[config.mk]
export PLATFORM = ihp-sg13g2
export DESIGN_NAME = cube_move_engine
export DESIGN_NICKNAME = d
export VERILOG_FILES = /design/src/rtl/cube_move_engine.sv
export SDC_FILE = /design/constraint.sdc
export NUM_CORES = 1
export LEC_CHECK = 0
export BUFFER_PORTS_ARGS = -buffer_cell sg13g2_buf_2
export CAP_MARGIN = 30
export CORE_UTILIZATION = 41
export CTS_CLUSTER_SIZE = 7
export DETAILED_ROUTE_END_ITERATION = 10
export SLEW_MARGIN = 10
export SYNTH_ARGS = -nofsm -noshare
export SYNTH_HDL_FRONTEND = slang
export SYNTH_SLANG_ARGS = --single-unit
[constraint.sdc]
create_clock -name clk -period 1.4 [get_ports clk]
set_input_delay 0.21 -clock clk [delete_from_list [all_inputs] [get_ports clk]]
set_output_delay 0.21 -clock clk [all_outputs]
set_load 0.02 [all_outputs]
[src/rtl/cube_move_engine.sv]
// Rubik's cube move engine: holds a 54-sticker working state and applies
// face turns one CW quarter turn per clock. A frame-synchronised snapshot is
// exposed for display, so the display never shows a half-finished move.
module cube_move_engine (
   input  logic         clk,
   input  logic         rst,
   input  logic         move_valid,
   input  logic [2:0]   move_face,
   input  logic [1:0]   move_dir,
   output logic         move_ready,
   input  logic         solve_req,
   input  logic         frame_sync,
   output logic [161:0] color,
   output logic         move_done,
   output logic         move_err,
   output logic [15:0]  move_count,
   output logic         solved
);

   localparam int unsigned N_FACE    = 6;
   localparam int unsigned N_POS     = 9;
   localparam int unsigned N_STK     = N_FACE * N_POS;
   localparam int unsigned CODE_W    = 3;
   localparam int unsigned VEC_W     = N_STK * CODE_W;
   localparam int unsigned CNT_W     = 16;
   localparam logic [CNT_W-1:0] CNT_MAX = '1;

   // Solved cube: every sticker carries the colour code of its own face.
   function automatic logic [VEC_W-1:0] solved_pattern();
      logic [VEC_W-1:0] p;
      p = '0;
      for (int k = 0; k < int'(N_STK); k++) begin
         p[CODE_W*k +: CODE_W] = CODE_W'(k / int'(N_POS));
      end
      return p;
   endfunction

   localparam logic [VEC_W-1:0] SOLVED = solved_pattern();

   // Own-face 4-cycles of a CW quarter turn (corners, then edges).
   localparam int unsigned CORNER [4] = '{0, 2, 8, 6};
   localparam int unsigned EDGE   [4] = '{1, 5, 7, 3};

   // Adjacent strips per face (absolute sticker indices), four strips of
   // three; a CW turn moves strip i into strip i+1 (wrapping 3 -> 0).
   localparam int unsigned STRIP [6][12] = '{
      '{18, 19, 20,   9, 10, 11,  36, 37, 38,  27, 28, 29},  // U
      '{ 0,  3,  6,  18, 21, 24,  45, 48, 51,  44, 41, 38},  // L
      '{ 6,  7,  8,  27, 30, 33,  47, 46, 45,  17, 14, 11},  // F
      '{20, 23, 26,   2,  5,  8,  42, 39, 36,  47, 50, 53},  // R
      '{ 2,  1,  0,   9, 12, 15,  51, 52, 53,  35, 32, 29},  // B
      '{24, 25, 26,  33, 34, 35,  42, 43, 44,  15, 16, 17}   // D
   };

   typedef enum logic {IDLE, TURN} state_t;

   state_t           state;
   logic [VEC_W-1:0] work;
   logic [VEC_W-1:0] turned;
   logic [2:0]       face_q;
   logic [1:0]       turns_left;
   logic             move_ok;
   logic [1:0]       turns_init;

   // Decode the incoming request: legality and number of CW quarter turns.
   always_comb begin
      move_ok    = (move_face < 3'(N_FACE)) && (move_dir != 2'b11);
      turns_init = 2'd3;
      case (move_dir)
         2'b00:   turns_init = 2'd1;
         2'b10:   turns_init = 2'd2;
         default: turns_init = 2'd3;
      endcase
   end

   // Working state after one CW quarter turn of the latched face.
   always_comb begin
      turned = work;
      for (int f = 0; f < int'(N_FACE); f++) begin
         if (face_q == 3'(f)) begin
            for (int i = 0; i < 4; i++) begin
               turned[CODE_W*(f*int'(N_POS) + int'(CORNER[(i+1)%4])) +: CODE_W] =
                  work[CODE_W*(f*int'(N_POS) + int'(CORNER[i])) +: CODE_W];
               turned[CODE_W*(f*int'(N_POS) + int'(EDGE[(i+1)%4])) +: CODE_W] =
                  work[CODE_W*(f*int'(N_POS) + int'(EDGE[i])) +: CODE_W];
               for (int j = 0; j < 3; j++) begin
                  turned[CODE_W*int'(STRIP[f][((i+1)%4)*3 + j]) +: CODE_W] =
                     work[CODE_W*int'(STRIP[f][i*3 + j]) +: CODE_W];
               end
            end
         end
      end
   end

   // Move FSM, working state, display snapshot and status outputs.
   always_ff @(posedge clk or negedge rst) begin
      if (!rst) begin
         state      <= IDLE;
         work       <= SOLVED;
         color      <= SOLVED;
         face_q     <= '0;
         turns_left <= '0;
         move_ready <= 1'b1;
         move_done  <= 1'b0;
         move_err   <= 1'b0;
         move_count <= '0;
      end else begin
         move_done <= 1'b0;
         move_err  <= 1'b0;
         case (state)
            IDLE: begin
               if (solve_req) begin
                  work       <= SOLVED;
                  move_count <= '0;
               end else if (move_valid) begin
                  if (move_ok) begin
                     face_q     <= move_face;
                     turns_left <= turns_init;
                     state      <= TURN;
                     move_ready <= 1'b0;
                  end else begin
                     move_err <= 1'b1;
                  end
               end
               // Snapshot reflects this cycle's solve load, if any.
               if (frame_sync) begin
                  color <= solve_req ? SOLVED : work;
               end
            end
            TURN: begin
               work       <= turned;
               turns_left <= turns_left - 2'd1;
               if (turns_left == 2'd1) begin
                  state      <= IDLE;
                  move_ready <= 1'b1;
                  move_done  <= 1'b1;
                  if (move_count != CNT_MAX) begin
                     move_count <= move_count + CNT_W'(1);
                  end
               end
            end
            default: state <= IDLE;
         endcase
      end
   end

   // Solved flag tracks the live working state, not the display copy.
   assign solved = (work == SOLVED);

endmodule

==> summary.md, run 1 <==
| Metric | Value |
|---|---|
| Worst slew pin tran | 0.427 ns |
| H-tree depth | 3 |
| Seq cells post-synth | 349 |
| Mean post-synth cell area | 16.3 µm² |
| Peak VDD IR | 14500 µV |
| Final period utilization | 138% |
| Switching Share | 32.0% |
| Fin Setup TNS | -0.527 ns |
| Synth Instances | 1901 |
| CP max FO | 2 |
| Drt wl/cell | 38.2 µm |
| IO Pins | 192 |
| WP buf/inv | 1 |
| Die area | 95900 µm² |
| Hold Path Origin | move_face[1] |
| Placed instance count | 2387 |
| # fillers | 4276 |
| Worst EP arrival | 1.72 ns |
| Clk slew on worst S/H paths | 0.03 ns |
| Skew-Pair Late Insertion Delay | 0.35 ns |
| Crit path from | work[79] |
| Worst Slack Setup Final | -0.527 ns |
| HPWL Detailed | 75600 µm |
| Largest net degree at the start of global routing | 9 |
| DRT iter0 DRCs | 1719 |
| Cell internal pwr | 27.7 mW |
| Reg-to-Reg Start | face_q[0] |
| Critical Path Source Type | register |
| Pre-antenna DRT Iters | 5 |
| Die X | 310 µm |
| Crit-path cells | nor4_1 > nand4_1 > nor4_1 > and4_2 > buf_8 |
| Wirelength, routed | 94200 µm |
| Endpoints failing hold | 0 |
| Final setup fails | 1 |
| Die Span Y | 310 µm |
| Minimum clock period after layout | 1.93 ns |
| Post-synth top area cell | dfrbpq_1 |
| Max-slew violations | 0 |
| Worst path top cell family by delay | simple AND/OR/NAND/NOR gates |
| Critical path class | reg -> out |
| Routed vias | 16900 |
| Total Nets Final | 2470 |
| Failing checks | negative setup slack |
| Final core occ | 51.0% |
| Clk sinks | 349 |
| IO buf count | 191 |
| Yosys cell types | 36 |
| Max-cap violations | 0 |
| Synth area leaders | dfrbpq_1 55%, o21ai_1 6.2%, a22oi_1 5.9%, inv_1 4.2%, nand2_1 4.1% |
| GRT Total Usage | 12.5% |
| Clk_skew | 0.0105 ns |
| Clk buf depth | 3 |
| # DRC | 0 |
| Max-fanout violation count | 0 |
| RSZ-0062 raised after global routing | yes |
| Total CTS buffers | 59 |
| N_diodes | 0 |
| Number of global-route vias before repair | 16600 |
| Initial Utilization | 41.5% |
| Synth top area share | 55.3% |
| Seq/Total Area, Yosys | 55.3% |
| Clock power share | 23.0% |
| # Taps | 0 |
| CP endpoint kind | output port |
| Crit-path slowest cell | nor4_1 |
| Syn nets | 1911 |
| Outcome | finished with violations |
| Slew headroom | 83.0% |
| Row count | 72 |
| Class of the worst hold path | in -> reg |
| Part of the power in registers | 43.5% |
| Net switching power | 13.0 mW |
| Most frequent cells in the layout | 373 x buf_1, 348 x dfrbpq_1, 266 x buf_2 |
| Fmax | 519 MHz |
| Fin Hold WS | 0.0388 ns |
| Core area | 74600 µm² |
| Final GP Congestion | 0.645 |
| Worst path required time | 1.19 ns |
| Layout cell share with drive strength beyond 1 | 16.7% |
| ANT nets after route | 0 |
| Worst path max stage delay | 0.39 ns |
| Layout area overhead | 23.1% |
| Antenna violations before repair | 0 |
| Synth Cell Area | 30900 µm² |
| Lkg Pwr | 2510 nW |
| Root Buffer | buf_8 |
| Grt ovf | 0 |
| Comb power frac | 33.4% |
| Commonest non-fill, non-tap cell in the layout | buf_1 |
| First-pass GRT wire length | 135000 µm |
| Vias per Instance | 6.87 |
| Yosys warnings | 1 |
| Most used cell, CP | nor4_1 |
| Fin cells | 2465 |
| Cell Pwr Density | 1070 nW/µm² |
| CTS tree | done |
==> area by class of cell <==
cell class / instances / area [µm²] / area share [%]
clock buffers: 65 / 2750 / 7.23
clock inverters: 1 / 5.44 / 0.0143
inverters: 237 / 1290 / 3.39
multi-input cells: 1118 / 10800 / 28.3
flip-flops and latches: 349 / 17100 / 44.9
repair buffers: 695 / 6150 / 16.2
==> final timing paths <==
kind,slack [ns],to,depth (start not counted)
worst max-delay path,-0.53,solved,5
worst min-delay path,0.04,face_q[1],3
worst max register to register,0.05,work[106],7
worst min register to register,0.28,color[98],2
max in group asynchronous,0.71,color[37],4
min in group asynchronous,0.24,color[46],2
==> timing repair <==
action	4_1_cts	5_1_grt
pin swaps	3	6
setup buffers	0	11
setup endpoints to repair	6	74
endpoints found under the hold margin	1	1
resized for setup	8	9
hold buffers	1	1
==> registers in the layout, indices dropped and copies added, names as in the netlist <==
name / cells
turns_left: 2
move_err: 1
work: 162
face_q: 3
move_ready: 1
color: 162
state: 1
move_done: 1
move_count: 16
==> worst reg2reg max path, delay by kind of cell, from the launching register on <==
| kind | cells | stage delay [ns] |
|---|---|---|
| DFF | 1 | 0.24 |
| AOI/OAI and AO/OA | 3 | 0.34 |
| and+or+nand+nor | 1 | 0.27 |
| buffers and inverters | 3 | 0.35 |
==> through the flow <==
| step | total power [mW] | setup slack [ns] | instance area [µm²] |
|---|---|---|---|
| after global placement | 30.6 | -0.330 | 35100 |
| after detailed placement | 30.8 | -0.354 | 35100 |
| after floorplan | 24.7 | 0.204 | 30900 |
| after CTS | 40.2 | -0.502 | 37900 |
| after global routing | 42.1 | -0.580 | 38100 |
| final | 40.7 | -0.527 | 38100 |
==> synth_stat cells <==
cell type / number
a21o_1: 34
a21o_2: 1
a21oi_1: 105
a221oi_1: 23
a22oi_1: 168
and2_1: 49
and3_1: 2
and4_1: 4
buf_1: 110
buf_16: 1
buf_2: 64
buf_4: 14
buf_8: 8
dfrbpq_1: 349
inv_1: 236
inv_2: 1
mux2_1: 27
nand2_1: 176
nand2_2: 2
nand2b_1: 30
nand2b_2: 1
nand3_1: 94
nand3b_1: 2
nand4_1: 19
nor2_1: 69
nor2_2: 8
nor2b_1: 11
nor2b_2: 2
nor3_1: 25
nor3_2: 1
nor4_1: 42
nor4_2: 1
o21ai_1: 212
or2_1: 7
or4_1: 1
xor2_1: 2
==> metal layers <==
layer | routed length, µm | up-vias | global-route usage, % | part of all wire [%]
Metal1 | - | 7897 | - | -
Metal2 | 40000 | 7792 | 27.7 | 42
Metal3 | 44000 | 1120 | 21.5 | 47
Metal4 | 8560 | 136 | 1.16 | 9.1
Metal5 | 1650 | - | 0.364 | 1.7
==> logic make-up after synthesis <==
logic type      Yosys count  share of synthesized area (%)
compound gates          543                           17.7
buf+inv                 434                           10.1
mux                      27                           1.58
simple gates            546                           15.2
xor+xnor                  2                         0.0939
flops                   349                           55.3
==> power by group through the flow <==
stage	logic [mW]	clock network, mW	registers [mW]
3_3_place_gp	12.8	0	17.8
2_1_floorplan	6.78	0	17.9
4_1_cts	13.1	9.38	17.7
5_1_grt	14.4	9.77	17.9
6_report	13.6	9.39	17.7
3_5_place_dp	12.9	0	17.8
No activity file was read; power rests on OpenSTA's default activity.
==> inputs of run 2 (changes only) <==
ABC_AREA = 1   (was default)
HOLD_SLACK_MARGIN = 0.08   (was default)
==> summary.md, run 2 <==
| Metric | Value |
|---|---|
| Outcome | finished with violations |
| CP endpoint kind | output port |
| Total Power | 46.5 mW (+14%) |
| First-pass GRT wire length | 135000 µm (-0.18%) |
| Seq cells post-synth | 349 (unchanged) |
| Max-fanout violation count | 0 (unchanged) |
| # DRC | 0 (unchanged) |
| Yosys warnings | 1 (unchanged) |
| Worst EP arrival | 1.86 ns (+0.14 ns) |
| ANT nets after route | 0 (unchanged) |
| HPWL Detailed | 76500 µm (+1.2%) |
| Commonest non-fill, non-tap cell in the layout | buf_1 |
| Synth Instances | 2006 (+5.5%) |
| CTS tree | done |
| Layout Cell Area excl Fill | 39500 µm² (+3.8%) |
| Row count | 71 (-1.4%) |
| Die Span Y | 308 µm (-0.55%) |
| Part of the power in registers | 42.1% (-1.4 points) |
| Clk slew on worst S/H paths | 0.03 ns (about the same) |
| Crit-path cells | nor4_2 > nand4_1 > buf_2 > nor4_2 > nand4_1 > nor4_2 > buf_2 > buf_8 |
| Total CTS buffers | 59 (unchanged) |
| Syn nets | 2016 (+5.5%) |
| Peak VDD IR | 47800 µV (+230%) |
| RSZ-0062 raised after global routing | yes |
| H-tree depth | 3 (unchanged) |
| IO buf count | 191 (unchanged) |
| # Taps | 0 (unchanged) |
| Crit-path slowest cell | nor4_2 |
| Antenna violations before repair | 0 (unchanged) |
| Largest registers | color: 162 flops, work: 162 flops, move_count: 16 flops |
| List of most frequent post-synthesis cells | 354 x o21ai_1, 349 x dfrbpq_1, 328 x nand2_1 |
| Clk sinks | 349 (unchanged) |
| Count leader, synth | o21ai_1 |
| Synth Cell Area | 30500 µm² (-1.2%) |
| Final period utilization | 148% (+10 points) |
| Cell Pwr Density | 1180 nW/µm² (+10%) |
| Failing checks | negative setup slack |
| Max-slew violations | 0 (unchanged) |
| Worst path required time | 1.19 ns (about the same) |
| Minimum clock period after layout | 2.07 ns (+0.146 ns) |
| Synth top area share | 56.0% (+0.68 points) |
| Post-synth top area cell | dfrbpq_1 |
| Critical Path Source Type | register |
| Worst slew pin tran | 0.339 ns (-0.0879 ns) |
| Skew-Pair Late Insertion Delay | 0.36 ns (about the same) |
| IO Pins | 192 (unchanged) |
| Grt ovf | 0 (unchanged) |
| DRT iter0 DRCs | 1745 (+1.5%) |
| Root Buffer | buf_8 |
| Critical path class | reg -> out |
| Endpoints failing hold | 0 (unchanged) |
| Comb power frac | 37.5% (+4.1 points) |
| Worst Slack Setup Final | -0.673 ns (-0.146 ns) |
| Final GP Congestion | 0.613 (-4.9%) |
| Largest net degree at the start of global routing | 9 (unchanged) |
| Vias per Instance | 6.61 (-3.9%) |
| CP max FO | 2 (unchanged) |
| Slew headroom | 86.5% (+3.5 points) |
| Ys flop type | dfrbpq_1 |
| N_diodes | 0 (unchanged) |
| Cell internal pwr | 30.5 mW (+10%) |
| Pre-antenna DRT Iters | 6 (+1) |
| Mean post-synth cell area | 15.2 µm² (-6.4%) |
| Fmax | 482 MHz (-7.0%) |
| Die X | 308 µm (-0.55%) |
| Number of global-route vias before repair | 17400 (+5.1%) |
| Worst path max stage delay | 0.22 ns (-0.17 ns) |
| Die area | 94800 µm² (-1.1%) |
| Switching Share | 34.4% (+2.4 points) |
| Seq/Total Area, Yosys | 56.0% (+0.68 points) |
| Placed instance count | 2619 (+9.7%) |
| Class of the worst hold path | in -> reg |
| Fin cells | 2712 (+10%) |
| Clk buf depth | 3 (unchanged) |
| Max-cap violations | 0 (unchanged) |
| Most used cell, CP | nor4_2 |
| Lkg Pwr | 2340 nW (-6.8%) |
| Total Nets Final | 2707 (+9.6%) |
| Placed Area | 36000 µm² (+2.7%) |
| FF-to-FF setup slack | -0.15 ns (-0.20 ns) |
| Layout area overhead | 29.4% |
| GRT Total Usage | 12.6% (+0.12 points) |
| Clk_skew | 0.0241 ns (+0.0136 ns) |
| # fillers | 4174 (-2.4%) |
| Clock power share | 20.4% (-2.6 points) |
| Initial Utilization | 41.7% (+0.29 points) |
| Most frequent cells in the layout | 423 x buf_1, 354 x o21ai_1, 341 x dfrbpq_1 |
| Drt wl/cell | 34.7 µm (-9.2%) |
| Layout cell share with drive strength beyond 1 | 17.8% (+1.1 points) |
| Wirelength, routed | 94100 µm (-0.13%) |
| Final setup fails | 20 (+19) |
| Synth area leaders | dfrbpq_1 56%, o21ai_1 11%, nand2_1 7.8%, inv_1 5.0%, nor2_1 3.8% |
| Fin Hold WS | 0.147 ns (+0.109 ns) |
| Net switching power | 16.0 mW (+23%) |
| Core area | 73200 µm² (-1.9%) |
| Routed vias | 17900 (+5.8%) |
| Yosys cell types | 24 (-33%) |
[run 2: cell count changes after synthesis, moves of 21 or more]
cell,before,now
and2_1,49,0
a22oi_1,168,65
mux2_1,27,6
inv_1,236,282
nor2_1,69,161
buf_2,64,2
o21ai_1,212,354
nand2_1,176,328
nand2b_1,30,8
[run 2: final timing paths]
path	start	endpoint	cells past startpoint
max	work[63]	solved	8
min	move_dir[1]	turns_left[0]	4
max reg2reg	move_count[1]	move_count[2]	12
min reg2reg	color[150]	color[150]	2
max in group asynchronous	rst	color[76]	5
min in group asynchronous	rst	work[55]	2
[run 2: what timing repair did]
item / in CTS / in global routing
setup buffers: 8 / 10
gates resized for setup: 35 / 62
hold buffers: 5 / 0
pin swaps: 14 / 14
setup endpoints to repair: 104 / 137
endpoints found under the hold margin: 6 / 0
[run 2: stage by stage]
stage	util (%)	TNS [ns]	setup slack, ns
after global placement	49.2	-1.86	-0.457
after global routing	54.0	-5.69	-0.742
after floorplan	-	-4.63	-0.322
final	54.0	-2.79	-0.673
after CTS	53.6	-1.94	-0.588
after detailed placement	49.2	-4.46	-0.467
[run 2: cell type report]
type	count	area (µm²)	area share, %
multi-input cells	1259	11300	28.7
clock inverters	1	5.44	0.0138
flip-flops and latches	349	17100	43.3
inverters	282	1550	3.92
repair buffers	746	6690	16.9
clock buffers	75	2830	7.15
[run 2: kinds of logic after synthesis]
family / share of synthesized area (%)
buffers and inverters: 7.85
multiplexers: 0.356
AND/OR/NAND/NOR: 18.5
flip-flops: 56.0
AO/OA/AOI/OAI: 17.3
[run 2: critical path: cells and delay by family (launching register included)]
kind                   cells  cell delay, ns
DFF                        1            0.19
buffers and inverters      3            0.36
and+or+nand+nor            5            0.97
[run 2: metal layers]
layer,up-vias,wire length (µm),GRT usage [%]
Metal5,-,1040,0.138
Metal4,101,10600,1.54
Metal3,1141,40300,19.8
Metal2,8289,42200,30.2
Metal1,8393,-,-
[run 2: power groups by stage]
stage | Clock (mW) | Sequential [mW] | Combinational [mW]
2_1_floorplan | 0 | 20.0 | 7.45
3_3_place_gp | 0 | 19.5 | 16.3
3_5_place_dp | 0 | 19.6 | 16.4
4_1_cts | 9.49 | 19.6 | 16.6
5_1_grt | 9.82 | 19.8 | 18.7
6_report | 9.47 | 19.6 | 17.5
==> inputs of run 3 (changes only) <==
REMOVE_ABC_BUFFERS = 1   (was default)
==> summary.md, run 3 (synthesized netlist as in run 2, its figures left out) <==
| Metric | Value |
|---|---|
| Fin Setup TNS | -2.51 ns (+0.273 ns) |
| Endpoints failing hold | 0 (unchanged) |
| Number of global-route vias before repair | 17600 (+1.2%) |
| Part of the power in registers | 42.3% (+0.2 points) |
| Lkg Pwr | 2360 nW (+0.62%) |
| Largest net degree at the start of global routing | 9 (unchanged) |
| Largest registers | color: 162 flops, work: 162 flops, move_count: 16 flops |
| Max-slew violations | 0 (unchanged) |
| Most frequent cells in the layout | 398 x buf_1, 354 x o21ai_1, 343 x dfrbpq_1 |
| Clock power share | 20.2% (-0.2 points) |
| Wire length on Metal4 | 7690 µm (-27%) |
| Pre-antenna DRT Iters | 5 (-1) |
| Most used cell, CP | nor4_2 |
| Drt wl/cell | 34.6 µm (-0.33%) |
| Peak VDD IR | 35400 µV (-26%) |
| Routed vias | 17700 (-1.2%) |
| Layout cell share with drive strength beyond 1 | 17.7% (-0.14 points) |
| Core area | 73200 µm² (unchanged) |
| H-tree depth | 3 (unchanged) |
| Critical Path Source Type | register |
| Antenna violations before repair | 0 (unchanged) |
| HPWL Detailed | 75800 µm (-0.85%) |
| Final setup fails | 17 (-15%) |
| Worst EP arrival | 1.83 ns (-0.03 ns) |
| Fin cells | 2705 (-0.26%) |
| IO buf count | 191 (unchanged) |
| Net switching power | 15.9 mW (-0.68%) |
| Wirelength, routed | 93500 µm (-0.58%) |
| Worst slew pin tran | 0.402 ns (+0.0624 ns) |
| CP endpoint kind | output port |
| GRT Max-Usage Layer | Metal2 |
| Placed instance count | 2630 (+0.42%) |
| Grt ovf | 0 (unchanged) |
| Crit-path slowest cell | nor4_2 |
| Final GP Congestion | 0.584 (-4.8%) |
| # DRC | 0 (unchanged) |
| Cell Pwr Density | 1180 nW/µm² (+0.24%) |
| # Taps | 0 (unchanged) |
| Failing checks | negative setup slack |
| Minimum clock period after layout | 2.04 ns (-0.0305 ns) |
| Max-cap violations | 0 (unchanged) |
| Worst Slack Setup Final | -0.643 ns (+0.0305 ns) |
| Metal3 routed WL | 43400 µm (+7.7%) |
| Total Nets Final | 2710 (+0.11%) |
| First-pass GRT wire length | 136000 µm (+0.71%) |
| Max-fanout violation count | 0 (unchanged) |
| Placed Area | 36200 µm² (+0.59%) |
| Total CTS buffers | 59 (unchanged) |
| DP Worst Slack | -0.641 ns (-0.174 ns) |
| Clk buf depth | 3 (unchanged) |
| Hold Crit Depth | 3 (-1) |
| Commonest non-fill, non-tap cell in the layout | buf_1 |
| RSZ-0062 raised after global routing | yes |
| Hold Path Origin | move_dir[0] |
| Metal4 usage | 1.20% (-0.34 points) |
| ANT nets after route | 0 (unchanged) |
| Switching Share | 34.2% (-0.23 points) |
| IO Pins | 192 (unchanged) |
| Class of the worst hold path | in -> reg |
| Outcome | finished with violations |
| Worst path required time | 1.19 ns (about the same) |
| Row count | 71 (unchanged) |
| Critical path class | reg -> out |
| Final period utilization | 146% (-2.2 points) |
| Cell internal pwr | 30.6 mW (+0.32%) |
| Initial Utilization | 41.7% (unchanged) |
| Clk_skew | 0.0168 ns (-0.00733 ns) |
| Crit-path cells | nor4_2 > buf_2 > nand4_1 > nor4_2 > nand4_1 > nor4_2 > buf_2 |
| Slew headroom | 84.0% (-2.5 points) |
| FF-to-FF path depth | 12 (unchanged) |
| Clk sinks | 349 (unchanged) |
| Worst path max stage delay | 0.24 ns (+0.02 ns) |
| Worst Hold End | turns_left[0] |
| Metal2 usage | 28.7% (-1.5 points) |
| Reg-to-Reg Start | move_count[1] |
| FF-to-FF setup slack | -0.13 ns (+0.02 ns) |
| Layout Cell Area excl Fill | 39400 µm² (-0.26%) |
| Total Power | 46.5 mW (about the same) |
| Layout area overhead | 29.1% |
| Root Buffer | buf_8 |
| Metal2 wire length | 41800 µm (-1.1%) |
| Fmax | 489 MHz (+1.5%) |
| RR Endpoint | move_count[15] |
| CTS tree | done |
| Die X | 308 µm (unchanged) |
| GRT Total Usage | 12.6% (about the same) |
| Vias per Instance | 6.54 (-0.98%) |
| Comb power frac | 37.5% (about the same) |
| DRT iter0 DRCs | 1641 (-6.0%) |
| Die area | 94800 µm² (unchanged) |
| Clk slew on worst S/H paths | 0.03 ns (about the same) |
| CP max FO | 2 (unchanged) |
| Die Span Y | 308 µm (unchanged) |
| N_diodes | 0 (unchanged) |
| Metal3 Usage GRT | 21.3% (+1.5 points) |
| Skew-Pair Late Insertion Delay | 0.35 ns (about the same) |
==> run 3: how the worst max path moves through the flow <==
| stage | from | end | slack, ns |
|---|---|---|---|
| floorplan | state | color[104] | -4.43 |
| detailed placement | work[110] | solved | -0.64 |
| global placement | work[109] | solved | -0.68 |
| global route | work[107] | solved | -0.77 |
| finish | work[109] | solved | -0.64 |
| CTS | work[109] | solved | -0.66 |
==> run 3: power by group through the flow <==
stage	Combinational, mW	Sequential (mW)	Clock, mW
floorplan	7.25	20.1	0
global placement	16.4	19.7	0
detailed placement	16.5	19.7	0
CTS	16.8	19.7	9.37
global route	18.7	19.9	9.75
finish	17.4	19.7	9.38
==> run 3: final cells by class <==
class	instances	area (µm²)
Clock buffer	65	2750
Fill cell	4115	33800
Sequential cell	349	17100
Clock inverter	1	5.44
Multi-Input combinational cell	1259	11200
Timing Repair Buffer	749	6790
Inverter	282	1550
==> run 3: stage by stage <==
step	hold slack, ns	utilization [%]
floorplan	0.266	-
CTS	0.0972	53.6
global route	0.0869	53.9
finish	0.120	53.9
detailed placement	0.281	49.5
global placement	0.279	49.5
==> run 3: repair_timing <==
action                                  CTS  global route
setup buffers                             3             4
endpoints found under the setup margin   45           169
cloned                                    0             0
resized for setup                        24            50
pin swaps                                 5             8
hold buffers                              4             0
endpoints found under the hold margin     4             0
==> run 3: critical path, delay by kind of cell, from the launching register on <==
family | cells | cell delay (ns)
AND/OR/NAND/NOR | 5 | 1.00
buffers and inverters | 2 | 0.28
flip-flops | 1 | 0.18
==> run 3: routing by layer <==
layer / vias to the layer above / share of wire [%]
Metal1: 8385 / -
Metal2: 8282 / 45
Metal3: 963 / 46
Metal4: 72 / 8.2
Metal5: - / 0.78
